[src/rtl/mul_share_arbiter_pkg.sv]
// Shared types and constants for the two-requester multiplier-sharing arbiter.
package mul_share_arbiter_pkg;

  typedef enum logic [1:0] {
    IDLE  = 2'b00,
    RUN   = 2'b01,
    DONE  = 2'b10,
    CLEAR = 2'b11
  } arb_state_e;

  localparam int DEFAULT_WIDTH = 64;

  localparam logic REQ0_ID = 1'b0;
  localparam logic REQ1_ID = 1'b1;

endpackage

[src/rtl/mul_share_arbiter_if.sv]
// Bundle of requester and multiplier signals around the arbiter.
// The master modport is the arbiter's view; slave is the surrounding system.
interface mul_share_arbiter_if
  import mul_share_arbiter_pkg::*;
#(
  parameter int WIDTH = DEFAULT_WIDTH
);
  logic               req0;
  logic               req1;
  logic [WIDTH-1:0]   m0_multiplier;
  logic [WIDTH-1:0]   m0_multiplicand;
  logic [WIDTH-1:0]   m1_multiplier;
  logic [WIDTH-1:0]   m1_multiplicand;
  logic               gnt0;
  logic               gnt1;
  logic               done0;
  logic               done1;
  logic [2*WIDTH-1:0] result;
  logic [WIDTH-1:0]   mul_multiplier;
  logic [WIDTH-1:0]   mul_multiplicand;
  logic               mul_op_start;
  logic               mul_op_clear;
  logic               mul_op_done;
  logic [2*WIDTH-1:0] mul_result;
  logic               err;

  modport master (
    input  req0, req1, m0_multiplier, m0_multiplicand, m1_multiplier, m1_multiplicand,
    input  mul_op_done, mul_result,
    output gnt0, gnt1, done0, done1, result,
    output mul_multiplier, mul_multiplicand, mul_op_start, mul_op_clear, err
  );

  modport slave (
    output req0, req1, m0_multiplier, m0_multiplicand, m1_multiplier, m1_multiplicand,
    output mul_op_done, mul_result,
    input  gnt0, gnt1, done0, done1, result,
    input  mul_multiplier, mul_multiplicand, mul_op_start, mul_op_clear, err
  );

endinterface

[src/rtl/mul_share_arbiter_arb_watchdog.sv]
// RUN-phase timeout counter: zeroed by clear, counts while enabled,
// flags expire in the LIMIT-th enabled cycle.
module arb_watchdog #(
  parameter int LIMIT = 256
) (
  input  logic clk,
  input  logic reset_n,
  input  logic clear,
  input  logic enable,
  output logic expire
);
  localparam int CW = $clog2(LIMIT + 1);

  logic [CW-1:0] count_q, count_d;

  assign expire = enable && (count_q == CW'(LIMIT - 1));

  always_comb begin
    count_d = count_q;
    if (clear) begin
      count_d = '0;
    end else if (enable && !expire) begin
      count_d = count_q + 1'b1;
    end
  end

  always_ff @(posedge clk or negedge reset_n) begin
    if (!reset_n) begin
      count_q <= '0;
    end else begin
      count_q <= count_d;
    end
  end

endmodule

[src/rtl/mul_share_arbiter.sv]
// Round-robin arbiter sharing one multi-cycle multiplier between two requesters.
// Define ARB_TIMEOUT_EN to add a RUN-state watchdog that aborts with an err pulse.
module mul_share_arbiter
  import mul_share_arbiter_pkg::*;
#(
  parameter int WIDTH          = DEFAULT_WIDTH,
  parameter int TIMEOUT_CYCLES = 256
) (
  input  logic                clk,
  input  logic                reset_n,
  mul_share_arbiter_if.master bus
);
  arb_state_e         state_q, state_d;
  logic               last_grant_q, last_grant_d;
  logic               grant_id_q, grant_id_d;
  logic [2*WIDTH-1:0] result_q, result_d;
  logic               err_q, err_d;
  logic               timeout_hit;
  logic               granted_req;
  logic               active;

`ifdef ARB_TIMEOUT_EN
  arb_watchdog #(
    .LIMIT (TIMEOUT_CYCLES)
  ) u_watchdog (
    .clk     (clk),
    .reset_n (reset_n),
    .clear   (state_q != RUN),
    .enable  (state_q == RUN),
    .expire  (timeout_hit)
  );
`else
  assign timeout_hit = 1'b0;
  if (TIMEOUT_CYCLES < 1) begin : g_bad_timeout
  end
`endif

  assign granted_req = (grant_id_q == REQ1_ID) ? bus.req1 : bus.req0;

  // A dropped request beats a same-cycle mul_op_done so an abandoned operation never reports done.
  always_comb begin
    state_d      = state_q;
    last_grant_d = last_grant_q;
    grant_id_d   = grant_id_q;
    result_d     = result_q;
    err_d        = 1'b0;
    case (state_q)
      IDLE: begin
        if (bus.req0 && bus.req1) begin
          grant_id_d = ~last_grant_q;
          state_d    = RUN;
        end else if (bus.req0) begin
          grant_id_d = REQ0_ID;
          state_d    = RUN;
        end else if (bus.req1) begin
          grant_id_d = REQ1_ID;
          state_d    = RUN;
        end
      end
      RUN: begin
        if (!granted_req) begin
          state_d = CLEAR;
        end else if (bus.mul_op_done) begin
          result_d = bus.mul_result;
          state_d  = DONE;
        end else if (timeout_hit) begin
          err_d   = 1'b1;
          state_d = CLEAR;
        end
      end
      DONE: begin
        if (!granted_req) begin
          state_d = CLEAR;
        end
      end
      CLEAR: begin
        last_grant_d = grant_id_q;
        state_d      = IDLE;
      end
      default: state_d = IDLE;
    endcase
  end

  always_ff @(posedge clk or negedge reset_n) begin
    if (!reset_n) begin
      state_q      <= IDLE;
      last_grant_q <= REQ1_ID;
      grant_id_q   <= REQ0_ID;
      result_q     <= '0;
      err_q        <= 1'b0;
    end else begin
      state_q      <= state_d;
      last_grant_q <= last_grant_d;
      grant_id_q   <= grant_id_d;
      result_q     <= result_d;
      err_q        <= err_d;
    end
  end

  assign active = (state_q == RUN) || (state_q == DONE);

  assign bus.gnt0         = active && (grant_id_q == REQ0_ID);
  assign bus.gnt1         = active && (grant_id_q == REQ1_ID);
  assign bus.done0        = (state_q == DONE) && (grant_id_q == REQ0_ID);
  assign bus.done1        = (state_q == DONE) && (grant_id_q == REQ1_ID);
  assign bus.result       = result_q;
  assign bus.mul_op_start = (state_q == RUN);
  assign bus.mul_op_clear = (state_q == CLEAR);
  assign bus.err          = err_q;

  assign bus.mul_multiplier   = bus.gnt0 ? bus.m0_multiplier :
                                bus.gnt1 ? bus.m1_multiplier : '0;
  assign bus.mul_multiplicand = bus.gnt0 ? bus.m0_multiplicand :
                                bus.gnt1 ? bus.m1_multiplicand : '0;

endmodule

[src/flat_wrapper.sv]
// flat-port wrapper written by rule: the top's interface ports become plain ports
module mul_share_arbiter_flat import mul_share_arbiter_pkg::*;
#(
  parameter int WIDTH          = DEFAULT_WIDTH,
  parameter int TIMEOUT_CYCLES = 256
)
  (clk, reset_n, bus_req0, bus_req1, bus_m0_multiplier, bus_m0_multiplicand, bus_m1_multiplier, bus_m1_multiplicand, bus_mul_op_done, bus_mul_result, bus_gnt0, bus_gnt1, bus_done0, bus_done1, bus_result, bus_mul_multiplier, bus_mul_multiplicand, bus_mul_op_start, bus_mul_op_clear, bus_err);
  mul_share_arbiter_if #(.WIDTH(WIDTH)) bus_i ();
  input  logic clk;
  input  logic reset_n;
  input wire logic [$bits(bus_i.req0)-1:0] bus_req0;
  input wire logic [$bits(bus_i.req1)-1:0] bus_req1;
  input wire logic [$bits(bus_i.m0_multiplier)-1:0] bus_m0_multiplier;
  input wire logic [$bits(bus_i.m0_multiplicand)-1:0] bus_m0_multiplicand;
  input wire logic [$bits(bus_i.m1_multiplier)-1:0] bus_m1_multiplier;
  input wire logic [$bits(bus_i.m1_multiplicand)-1:0] bus_m1_multiplicand;
  input wire logic [$bits(bus_i.mul_op_done)-1:0] bus_mul_op_done;
  input wire logic [$bits(bus_i.mul_result)-1:0] bus_mul_result;
  output wire logic [$bits(bus_i.gnt0)-1:0] bus_gnt0;
  output wire logic [$bits(bus_i.gnt1)-1:0] bus_gnt1;
  output wire logic [$bits(bus_i.done0)-1:0] bus_done0;
  output wire logic [$bits(bus_i.done1)-1:0] bus_done1;
  output wire logic [$bits(bus_i.result)-1:0] bus_result;
  output wire logic [$bits(bus_i.mul_multiplier)-1:0] bus_mul_multiplier;
  output wire logic [$bits(bus_i.mul_multiplicand)-1:0] bus_mul_multiplicand;
  output wire logic [$bits(bus_i.mul_op_start)-1:0] bus_mul_op_start;
  output wire logic [$bits(bus_i.mul_op_clear)-1:0] bus_mul_op_clear;
  output wire logic [$bits(bus_i.err)-1:0] bus_err;
  assign bus_i.req0 = bus_req0;
  assign bus_i.req1 = bus_req1;
  assign bus_i.m0_multiplier = bus_m0_multiplier;
  assign bus_i.m0_multiplicand = bus_m0_multiplicand;
  assign bus_i.m1_multiplier = bus_m1_multiplier;
  assign bus_i.m1_multiplicand = bus_m1_multiplicand;
  assign bus_i.mul_op_done = bus_mul_op_done;
  assign bus_i.mul_result = bus_mul_result;
  assign bus_gnt0 = bus_i.gnt0;
  assign bus_gnt1 = bus_i.gnt1;
  assign bus_done0 = bus_i.done0;
  assign bus_done1 = bus_i.done1;
  assign bus_result = bus_i.result;
  assign bus_mul_multiplier = bus_i.mul_multiplier;
  assign bus_mul_multiplicand = bus_i.mul_multiplicand;
  assign bus_mul_op_start = bus_i.mul_op_start;
  assign bus_mul_op_clear = bus_i.mul_op_clear;
  assign bus_err = bus_i.err;
  mul_share_arbiter #(.WIDTH(WIDTH), .TIMEOUT_CYCLES(TIMEOUT_CYCLES)) u_core (.clk(clk), .reset_n(reset_n), .bus(bus_i));
endmodule
[config.mk]
export PLATFORM = ihp-sg13g2
export DESIGN_NAME = mul_share_arbiter_flat
export DESIGN_NICKNAME = d
export VERILOG_FILES = /design/src/rtl/mul_share_arbiter_pkg.sv /design/src/rtl/mul_share_arbiter_if.sv /design/src/rtl/mul_share_arbiter_arb_watchdog.sv /design/src/rtl/mul_share_arbiter.sv /design/src/flat_wrapper.sv
export SDC_FILE = /design/constraint.sdc
export NUM_CORES = 1
export LEC_CHECK = 0
export ABC_AREA = 1
export BUFFER_PORTS_ARGS = -buffer_cell sg13g2_buf_4
export CAP_MARGIN = 15
export CORE_MARGIN = 20
export CORE_UTILIZATION = 35
export DETAILED_ROUTE_END_ITERATION = 8
export PLACE_DENSITY_LB_ADDON = 0.05
export SETUP_SLACK_MARGIN = 0.2
export SYNTH_ARGS = -nofsm -noshare
export SYNTH_HDL_FRONTEND = slang
export SYNTH_SLANG_ARGS = --single-unit
[constraint.sdc]
create_clock -name clk -period 0.9 [get_ports clk]
set_input_delay 0.135 -clock clk [delete_from_list [all_inputs] [get_ports clk]]
set_output_delay 0.135 -clock clk [all_outputs]
set_load 0.005 [all_outputs]
# == Word level (Yosys, flattened, before mapping) ==
# Index checks and enable logic that the tools add are counted.
# totals
ff_bits,132
# classes
bitwise_logic,2
reduce_logical,11
n_eq_ne,6
muxes,15
# op_table
op,n
64-bit two-way mux,4
2-bit two-way mux,6
2-bit one-hot mux with 4 select lines,1
3-bit AND reduction,2
1-bit logical AND,5
2-bit equality test (second input constant),2
1-bit two-way mux,4
4-bit by 3-bit inequality test with 1-bit output (second input constant),1
3-bit inequality test (second input constant),1
3-bit nonzero test,1
2-bit by 1-bit equality test with 1-bit output (second input constant),1
2-bit zero test,1
2-bit inequality test (second input constant),1
1-bit inverter,2
2-bit AND reduction,1
1-bit logical OR,1

# == Depth between registers and ports, before layout ==
# Gate-level depths: netlist of the first run.
# logic_depth
word_depth,5
mapped_depth,10
ltp_nobuf,6

# == Worst setup path before layout of the first run ==
# OpenSTA, ideal clock, no wires.
# synth_path
path_kind,register to register
startpoint,reg u_core.state_q[1]
endpoint,reg u_core.result_q[100] (netlist: u_core.bus.result[100])
period_less_slack_ns,0.945
t_required_ns,0.782
stages_incl_launch_ff,10
n_path_buf,3
setup_slack_ns,-0.045
t_arrival_ns,0.827
path_cell_list,dfrbpq_1 -> inv_4 -> nand2_2 -> nor2b_2 -> buf_8 -> nand2_2 -> buf_16 -> buf_16 -> nand2_2 -> nand2_2
# synth_via
elab_chain_len,2
# synth_rtl
item,line_no,rtl
start: declaration,mul_share_arbiter.sv:13,"arb_state_e state_q, state_d;"
start signal: assignment,mul_share_arbiter.sv:92,state_q <= state_d;
2-bit by 1-bit equality test with 1-bit output,mul_share_arbiter.sv:47,case (state_q)
3-bit AND reduction (no line),-,
end signal: assignment,mul_share_arbiter.sv:95,result_q <= result_d;
end: declaration,mul_share_arbiter.sv:16,"logic [2*WIDTH-1:0] result_q, result_d;"
# No other way between the ends.
# A chain may end at the register's enable or synchronous reset.

# == Worst setup path in the final report of the first run ==
# layout_path
startpoint,reg u_core.state_q[0]
endpoint,out bus_mul_multiplier[46]
# layout_via
elab_chain_len,5
elab_cells_between_ends,7
# layout_rtl
item,line_no,rtl
2-bit by 1-bit equality test with 1-bit output or 2-bit equality test (tied branches),mul_share_arbiter.sv:100,assign active = (state_q == RUN) || (state_q == DONE);
1-bit logical OR *,mul_share_arbiter.sv:100,
1-bit logical AND,mul_share_arbiter.sv:103,assign bus.gnt1 = active && (grant_id_q == REQ1_ID);
64-bit two-way mux,mul_share_arbiter.sv:112,bus.gnt1 ? bus.m1_multiplier : '0;
64-bit two-way mux *,mul_share_arbiter.sv:111,assign bus.mul_multiplier = bus.gnt0 ? bus.m0_multiplier :
end: declaration,flat_wrapper.sv:24,output wire logic [$bits(bus_i.mul_multiplier)-1:0] bus_mul_multiplier;
# Mark *: on every way between the ends. The rest lies on a longest branch, timed or not.

==> qor.log, run 1 <==
INFO  routing        detail_route.wirelength.metal2=38.8mm
INFO  routing        detail-route-antenna-nets=0
INFO  logic_synthesis postSynth.topFlopCell=dfrbpq_1
INFO  clocking       clock_slew_at_reported_path_ffs=0.03ns
INFO  worst_setup_path worstPathArrival=1.27ns
INFO  clocking       clockBufferDepth=3
INFO  outcome        failing_checks=max-fanout violations, negative setup slack
INFO  worst_setup_path worst_path_dominant_cell_family=buffers and inverters
INFO  timing         report.final.setup_viol=264
INFO  power          sequential_share_of_power=26.4%
INFO  worst_setup_path critical_path_required=0.76ns
INFO  finish         num-nets-final=2,486
INFO  routing        routed-wl-metal3=35.0mm
INFO  clocking       ctsHtreeMaxLevel=5
INFO  logic_synthesis syn_area_per_cell=15.4µm²
INFO  logic_synthesis postSynthNetCount=1,429
INFO  logic_synthesis synth.lib_cells_used.distinct=19
INFO  worst_hold_path hold_path.class=in -> reg
INFO  placed_design  placedInstanceArea=26,900µm²
INFO  logic_synthesis synth-seq-area-share=40.4%
INFO  global_route   maximum_number_of_pins_on_one_net_before_global_route_repair=17
INFO  worst_setup_path crit_path_cell_trace=inv_2, nand2_2, nand2_2, buf_8, buf_16, buf_16, nand3_1, nand2_1, buf_4
INFO  timing         totalNegativeSetupSlack=-96.38ns
INFO  worst_setup_path critical-path-slowest-cell=dfrbpq_2
INFO  floorplan      fp.coreArea=44,400µm²
INFO  logic_synthesis post-synth-top-count-cell=nand3_1
INFO  floorplan      die_h=254µm
INFO  flow_run       max_cap_violations=0
INFO  finish         sequential_cell_area=6590µm²
INFO  worst_setup_path critical_path_class=reg -> out
INFO  finish         area_growth_syn_to_layout=113%
INFO  timing         achievable-frequency=0.709GHz
INFO  power          internal_power=35.0mW
INFO  power          power.share.combinational=58.5%
INFO  timing         maxSlewHeadroom=92.5%
INFO  global_route   antenna_found_initial=0
INFO  worst_setup_path end_kind=output port
INFO  placed_design  place_congestion=0.772
INFO  global_route   aggregate_global_routing_overflow=0
INFO  power          power.net_switching=15.1mW
INFO  global_route   globalRouteTotalUtil=14.3%
INFO  power          power_leakage=1160nW
INFO  routing        metal4RoutedLength=3.14mm
INFO  logic_synthesis netlist_area=16,000µm²
INFO  timing         drv_fanout=1
INFO  placed_design  detailedPlacementHpwl=59.3mm
INFO  routing        dr.pass1.iters=5
INFO  timing         timing.final.ws_setup=-0.510ns
INFO  worst_setup_path cp_max_stage_delay=0.19ns
INFO  floorplan      tapcell.inserted=0
INFO  routing        vias_per_cell=5.64
INFO  global_route   vias_in_the_first_global_route=11.7k
INFO  worst_setup_path critical_path_buf_inv_count=5
INFO  routing        drt-total-wl=77.0mm
INFO  clocking       cts_root_buffer=buf_8
INFO  clocking       numCtsBuffers=49
INFO  routing        drt-wirelength-per-cell=36.7µm
INFO  finish         layout-drive-gt1-share=58.9%
INFO  timing         hold_viol_final=0
INFO  placed_design  buffer_ports.inserted=650
INFO  routing        drcViolationCount=0
INFO  power          powerDensity=1470nW/µm²
INFO  logic_synthesis synth_common_cells=385 x nand3_1, 243 x nand2_2, 156 x nand2_1
INFO  routing        routed-via-count=11.8k
INFO  logic_synthesis synth.ff_latch_count=132
INFO  worst_setup_path critPathLaunchType=flip-flop
INFO  power          worst_ir_drop_vdd=43,400µV
INFO  timing         skew=0.0114ns
INFO  timing         grt_setup_unrepaired=true
INFO  finish         area_of_the_multi_input_gates=7490µm²
INFO  logic_synthesis synthesis.yosys.warnings=1
INFO  routing        detailedRoute.firstIterationViolations=785
INFO  floorplan      num_io_pins=652
INFO  global_route   first_pass_grt_wire_length=101mm
INFO  logic_synthesis netlist.top_cell.by_area=dfrbpq_1
INFO  floorplan      initial_core_util=36.0%
INFO  power          switching_share=30.1%
INFO  floorplan      die_area=64,400µm²
INFO  clocking       insertion_delay_of_the_later_clocked_pin_in_the_worst_skew_pair=0.37ns
INFO  power          clockPowerShare=15.1%
INFO  clocking       cts_tree=built
INFO  timing         tightestPinTransition=0.189ns
INFO  logic_synthesis synthCells=1,040
INFO  floorplan      placementRows=55
INFO  clocking       cts_sinks=132
INFO  timing         final.period_utilization=157%
INFO  finish         fill_cells=1,698
INFO  floorplan      die_w=254µm
INFO  timing         finalMaxSlewViolations=0
INFO  logic_synthesis yosys.area.top_type_share=40.4%
INFO  outcome        run_status=complete, but fails checks
INFO  finish         antennaDiodeCount=0
INFO  finish         layout.cell_area.non_filler=34,100µm²
INFO  worst_setup_path critPathMaxFanout=8
INFO  timing         timing.final.crit_period=1.41ns
INFO  logic_synthesis synth.area.top_cells=dfrbpq_1 40%, nand3_1 22%, nand2_2 17%
INFO  placed_design  place_worst_setup_slack=-0.349ns
## worst paths after layout
check | from | to | slack [ns] | depth (start not counted)
max | u_core.state_q[0] | bus_mul_multiplier[46] | -0.51 | 9
min | bus_req0 | u_core.grant_id_q | 0.04 | 4
max reg2reg | u_core.state_q[1] | u_core.bus.result[123] | -0.35 | 12
min reg2reg | u_core.bus.result[36] | u_core.bus.result[36] | 0.29 | 2
max in group asynchronous | reset_n | u_core.bus.result[6] | 0.45 | 2
min in group asynchronous | reset_n | u_core.bus.result[13] | 0.09 | 2
## power by group through the flow
| stage | sequential, mW | combinational (mW) | clock, mW |
|---|---|---|---|
| global route | 13.4 | 30.9 | 7.90 |
| CTS | 12.8 | 24.0 | 7.57 |
| global placement | 12.8 | 22.0 | 0 |
| finish | 13.2 | 29.3 | 7.55 |
| detailed placement | 12.8 | 22.2 | 0 |
| floorplan | 12.7 | 9.73 | 0 |
## worst min-delay path, delay by kind of cell
family | cells | cell delay (ns)
AOI/OAI and AO/OA | 2 | 0.11
buffers and inverters | 2 | 0.12
## state kept, by name, summed over array words and instances, names as in the netlist
signal               cells
u_core.grant_id_q        1
u_core.bus.result      128
u_core.last_grant_q      1
u_core.state_q           2
## per-layer routing
metal,global-route usage [%],part of all wire (%),up-vias
Metal1,-,-,5683
Metal3,24.0,45,380
Metal4,0.523,4.1,0
Metal2,33.8,50,5770
Metal5,0,0,-
## per-stage QoR
step	cells	hold WS [ns]	util, %	power [mW]
floorplan	1040	0.232	-	22.4
global placement	1824	0.278	60.6	34.8
detailed placement	1825	0.280	60.7	35.1
CTS	2013	0.00760	69.9	44.4
global route	2099	0.0240	76.9	52.2
finish	2099	0.0353	76.9	50.1
## layout make-up
type,instances,share of cell area [%]
clock buffer,49,4.41
clock inverter,4,0.0638
inverter,7,0.186
multi-input combinational,797,21.9
sequential,132,19.3
tie,1,0.0213
timing repair buffer,1109,54.1
## cell families after synthesis
kind of cell,share of synthesized area (%)
other,0.0453
AOI/OAI and AO/OA,0.397
buffers and inverters,13.4
DFF,40.4
and+or+nand+nor,45.7
## placed cells by master (no fill, tap or decap), types with 4 or more instances in the layout
cell type	Yosys	final
buf_4	12	581
buf_1	27	136
dfrbpq_2	0	69
o21ai_1	4	4
nand3_1	385	385
buf_16	15	79
dlygate4sd3_1	0	130
nand2_1	156	134
dfrbpq_1	132	63
inv_1	5	7
buf_2	8	44
buf_8	41	188
nand2_2	243	265
## what timing repair did
| action | 4_1_cts | 5_1_grt |
|---|---|---|
| setup buffers | 5 | 86 |
| pin swaps | 21 | 89 |
| hold buffers | 130 | 0 |
| gates resized for setup | 64 | 264 |
| cloned | 0 | 0 |
| endpoints found under the setup margin | 394 | 394 |
| endpoints found under the hold margin | 131 | 0 |
(Power assumes the default switching activity.)
==> inputs of run 2 (changes only) <==
--- a/config.mk
+++ b/config.mk
@@ -9,7 +9,7 @@
 export BUFFER_PORTS_ARGS = -buffer_cell sg13g2_buf_4
 export CAP_MARGIN = 15
 export CORE_MARGIN = 20
-export CORE_UTILIZATION = 35
+export CORE_UTILIZATION = 41
 export DETAILED_ROUTE_END_ITERATION = 8
 export PLACE_DENSITY_LB_ADDON = 0.05
 export SETUP_SLACK_MARGIN = 0.2
==> qor.log, run 2 (synthesized netlist as in run 1, its figures left out) <==
INFO  outcome        run_status=complete, but fails checks [unchanged]
INFO  outcome        failing_checks=max-fanout violations, negative setup slack [unchanged]
INFO  clocking       cts_sinks=132 [unchanged]
INFO  placed_design  placedInstanceArea=26,300µm² [was 26,900 µm²]
INFO  timing         timing.final.ws_setup=-0.552ns [was -0.510 ns]
INFO  floorplan      tapcell.inserted=0 [unchanged]
INFO  timing         timing.final.crit_period=1.45ns [was 1.41 ns]
INFO  timing         skew=0.00982ns [was 0.0114 ns]
INFO  floorplan      placementRows=51 [was 55]
INFO  worst_setup_path critPathMaxFanout=8 [unchanged]
INFO  finish         layout-drive-gt1-share=57.1% [was 58.9%]
INFO  routing        vias_per_cell=5.82 [was 5.64]
INFO  routing        detailedRoute.firstIterationViolations=928 [was 785]
INFO  power          worst_ir_drop_vdd=39,400µV [was 43,400 µV]
INFO  worst_setup_path end_kind=output port [unchanged]
INFO  routing        detail_route.wirelength.metal2=38.5mm [was 38.8 mm]
INFO  finish         sequential_cell_area=6470µm² [was 6590 µm²]
INFO  global_route   antenna_found_initial=0 [unchanged]
INFO  global_route   vias_in_the_first_global_route=11.9k [was 11.7k]
INFO  finish         num-nets-final=2,430 [was 2,486]
INFO  power          sequential_share_of_power=27.2% [was 26.4%]
INFO  floorplan      num_io_pins=652 [unchanged]
INFO  clocking       cts_root_buffer=buf_8 [unchanged]
INFO  flow_run       max_cap_violations=0 [unchanged]
INFO  global_route   maximum_number_of_pins_on_one_net_before_global_route_repair=17 [unchanged]
INFO  clocking       ctsHtreeMaxLevel=5 [unchanged]
INFO  power          power_leakage=842nW [was 1160 nW]
INFO  finish         area_of_the_multi_input_gates=7490µm² [unchanged]
INFO  timing         maxSlewHeadroom=90.0% [was 92.5%]
INFO  worst_setup_path critical_path_required=0.76ns [about the same]
INFO  clocking       clock_slew_at_reported_path_ffs=0.03ns [about the same]
INFO  power          switching_share=31.2% [was 30.1%]
INFO  finish         layout_commonest_cell=buf_4 [unchanged]
INFO  worst_setup_path worstPathArrival=1.32ns [was 1.27 ns]
INFO  timing         report.final.setup_viol=264 [unchanged]
INFO  worst_setup_path cp_max_stage_delay=0.19ns [about the same]
INFO  finish         fill_cells=1,214 [was 1,698]
INFO  clocking       cts_tree=built [unchanged]
INFO  finish         antennaDiodeCount=0 [unchanged]
INFO  power          internal_power=32.9mW [was 35.0 mW]
INFO  routing        drt-wirelength-per-cell=37.9µm [was 36.7 µm]
INFO  worst_setup_path crit_path_cell_trace=inv_2, nand2_2, nand2_2, buf_8, buf_16, buf_16, buf_16, nand3_1, nand2_2, buf_8 [was inv_2, nand2_2, nand2_2, buf_8, buf_16, buf_16, nand3_1, nand2_1, buf_4]
INFO  global_route   aggregate_global_routing_overflow=0 [unchanged]
INFO  placed_design  place_congestion=0.776 [was 0.772]
INFO  power          clockPowerShare=16.0% [was 15.1%]
INFO  placed_design  numPlacedInstances=1,828 [was 1,825]
INFO  power          powerDensity=1480nW/µm² [was 1470 nW/µm²]
INFO  global_route   first_pass_grt_wire_length=104mm [was 101 mm]
INFO  worst_setup_path worst_path_dominant_cell_family=buffers and inverters [unchanged]
INFO  finish         top_library_cells_by_usage_in_the_layout_fill_and_taps_aside=654 x buf_4, 385 x nand3_1, 266 x nand2_2 [was 581 x buf_4, 385 x nand3_1, 265 x nand2_2]
INFO  finish         instances_no_fill=2,044 [was 2,099]
INFO  worst_setup_path critical_path_class=reg -> out [unchanged]
INFO  finish         area_growth_syn_to_layout=102% [was 113%]
INFO  timing         finalMaxSlewViolations=0 [unchanged]
INFO  floorplan      fp.coreArea=38,000µm² [was 44,400 µm²]
INFO  worst_setup_path critical-path-slowest-cell=dfrbpq_2 [unchanged]
INFO  floorplan      die_w=238µm [was 254 µm]
INFO  routing        routed-via-count=11.9k [was 11.8k]
INFO  timing         achievable-frequency=0.689GHz [was 0.709 GHz]
INFO  worst_setup_path critical_path_buf_inv_count=6 [was 5]
INFO  finish         flip_flop_count_of_the_largest_register_all_copies_and_words_added=128 [unchanged]
INFO  routing        detail-route-antenna-nets=0 [unchanged]
INFO  floorplan      initial_core_util=42.1% [was 36.0%]
INFO  floorplan      die_area=56,400µm² [was 64,400 µm²]
INFO  routing        metal4RoutedLength=5.17mm [was 3.14 mm]
INFO  power          power.net_switching=14.9mW [was 15.1 mW]
INFO  floorplan      die_h=238µm [was 254 µm]
INFO  clocking       insertion_delay_of_the_later_clocked_pin_in_the_worst_skew_pair=0.37ns [about the same]
INFO  placed_design  place_worst_setup_slack=-0.632ns [was -0.349 ns]
INFO  finish         layout.cell_area.non_filler=32,300µm² [was 34,100 µm²]
INFO  clocking       clockBufferDepth=3 [unchanged]
INFO  worst_setup_path critPathLaunchType=flip-flop [unchanged]
INFO  power          power.share.combinational=56.8% [was 58.5%]
INFO  timing         totalNegativeSetupSlack=-97.85ns [was -96.38 ns]
INFO  timing         drv_fanout=1 [unchanged]
INFO  clocking       numCtsBuffers=49 [unchanged]
INFO  timing         final.period_utilization=161% [was 157%]
INFO  routing        drcViolationCount=0 [unchanged]
INFO  timing         tightestPinTransition=0.250ns [was 0.189 ns]
INFO  routing        routed-wl-metal3=33.3mm [was 35.0 mm]
INFO  global_route   globalRouteTotalUtil=17.0% [was 14.3%]
INFO  placed_design  detailedPlacementHpwl=58.2mm [was 59.3 mm]
INFO  routing        dr.pass1.iters=5 [unchanged]
INFO  worst_hold_path hold_path.class=in -> reg [unchanged]
INFO  finish         finish.utilization=84.8% [was 76.9%]
INFO  timing         hold_viol_final=0 [unchanged]
INFO  timing         grt_setup_unrepaired=true [unchanged]
INFO  placed_design  buffer_ports.inserted=650 [unchanged]
INFO  routing        drt-total-wl=77.5mm [was 77.0 mm]
-- run 2: cell count changes in the layout (fill, tap and decap cells not counted), sizes merged --
cell,previous run,this run
dlygate4sd3,130,129
buf,1028,974
-- run 2: final cells by class --
cell class,count,share of cell area [%]
repair buffers,1053,51.8
flip-flops and latches,132,20.1
tie cells,1,0.0225
multi-input cells,797,23.2
clock inverters,4,0.0675
clock buffers,50,4.68
inverters,7,0.180
-- run 2: final timing paths --
kind	from	endpoint	slack [ns]	cells past startpoint
worst min register to register	u_core.bus.result[120]	u_core.bus.result[120]	0.29	2
worst min-delay path	bus_req1	u_core.grant_id_q	0.07	4
max in group asynchronous	reset_n	u_core.bus.result[45]	0.55	3
worst max-delay path	u_core.state_q[0]	bus_mul_multiplier[25]	-0.55	10
min in group asynchronous	reset_n	u_core.bus.result[24]	0.10	2
worst max register to register	u_core.state_q[1]	u_core.bus.result[104]	-0.33	10
-- run 2: tightest hold or removal path, stage by stage --
cell and delay (ns):
buf_4 0.07, o21ai_1 0.09, nand2_1 0.05, o21ai_1 0.05
-- run 2: power by group through the flow --
stage | clock network [mW] | logic, mW | registers, mW
4_1_cts | 7.56 | 24.5 | 12.8
2_1_floorplan | 0 | 9.73 | 12.7
6_report | 7.66 | 27.1 | 13.0
3_5_place_dp | 0 | 20.9 | 12.9
5_1_grt | 7.98 | 28.5 | 13.2
3_3_place_gp | 0 | 20.6 | 12.8
-- run 2: through the flow --
step	power [mW]	hold slack (ns)
global placement	33.4	0.278
detailed placement	33.8	0.281
finish	47.8	0.0665
floorplan	22.4	0.232
CTS	44.9	0.0470
global route	49.7	0.0653
-- run 2: metal layers --
metal   track usage, %  vias up  part of all wire [%]
Metal1               -     5594                     -
Metal2            41.1     5740                    50
Metal3            26.7      539                    43
Metal4            1.35       22                   6.7
Metal5           0.404        -                  0.71
-- run 2: repair_timing --
action	in CTS	in global routing
hold buffers	129	0
pin swaps	38	40
hold endpoints to repair	129	0
endpoints found under the setup margin	394	394
setup buffers	14	19
resized for setup	167	66
gates cloned	0	0
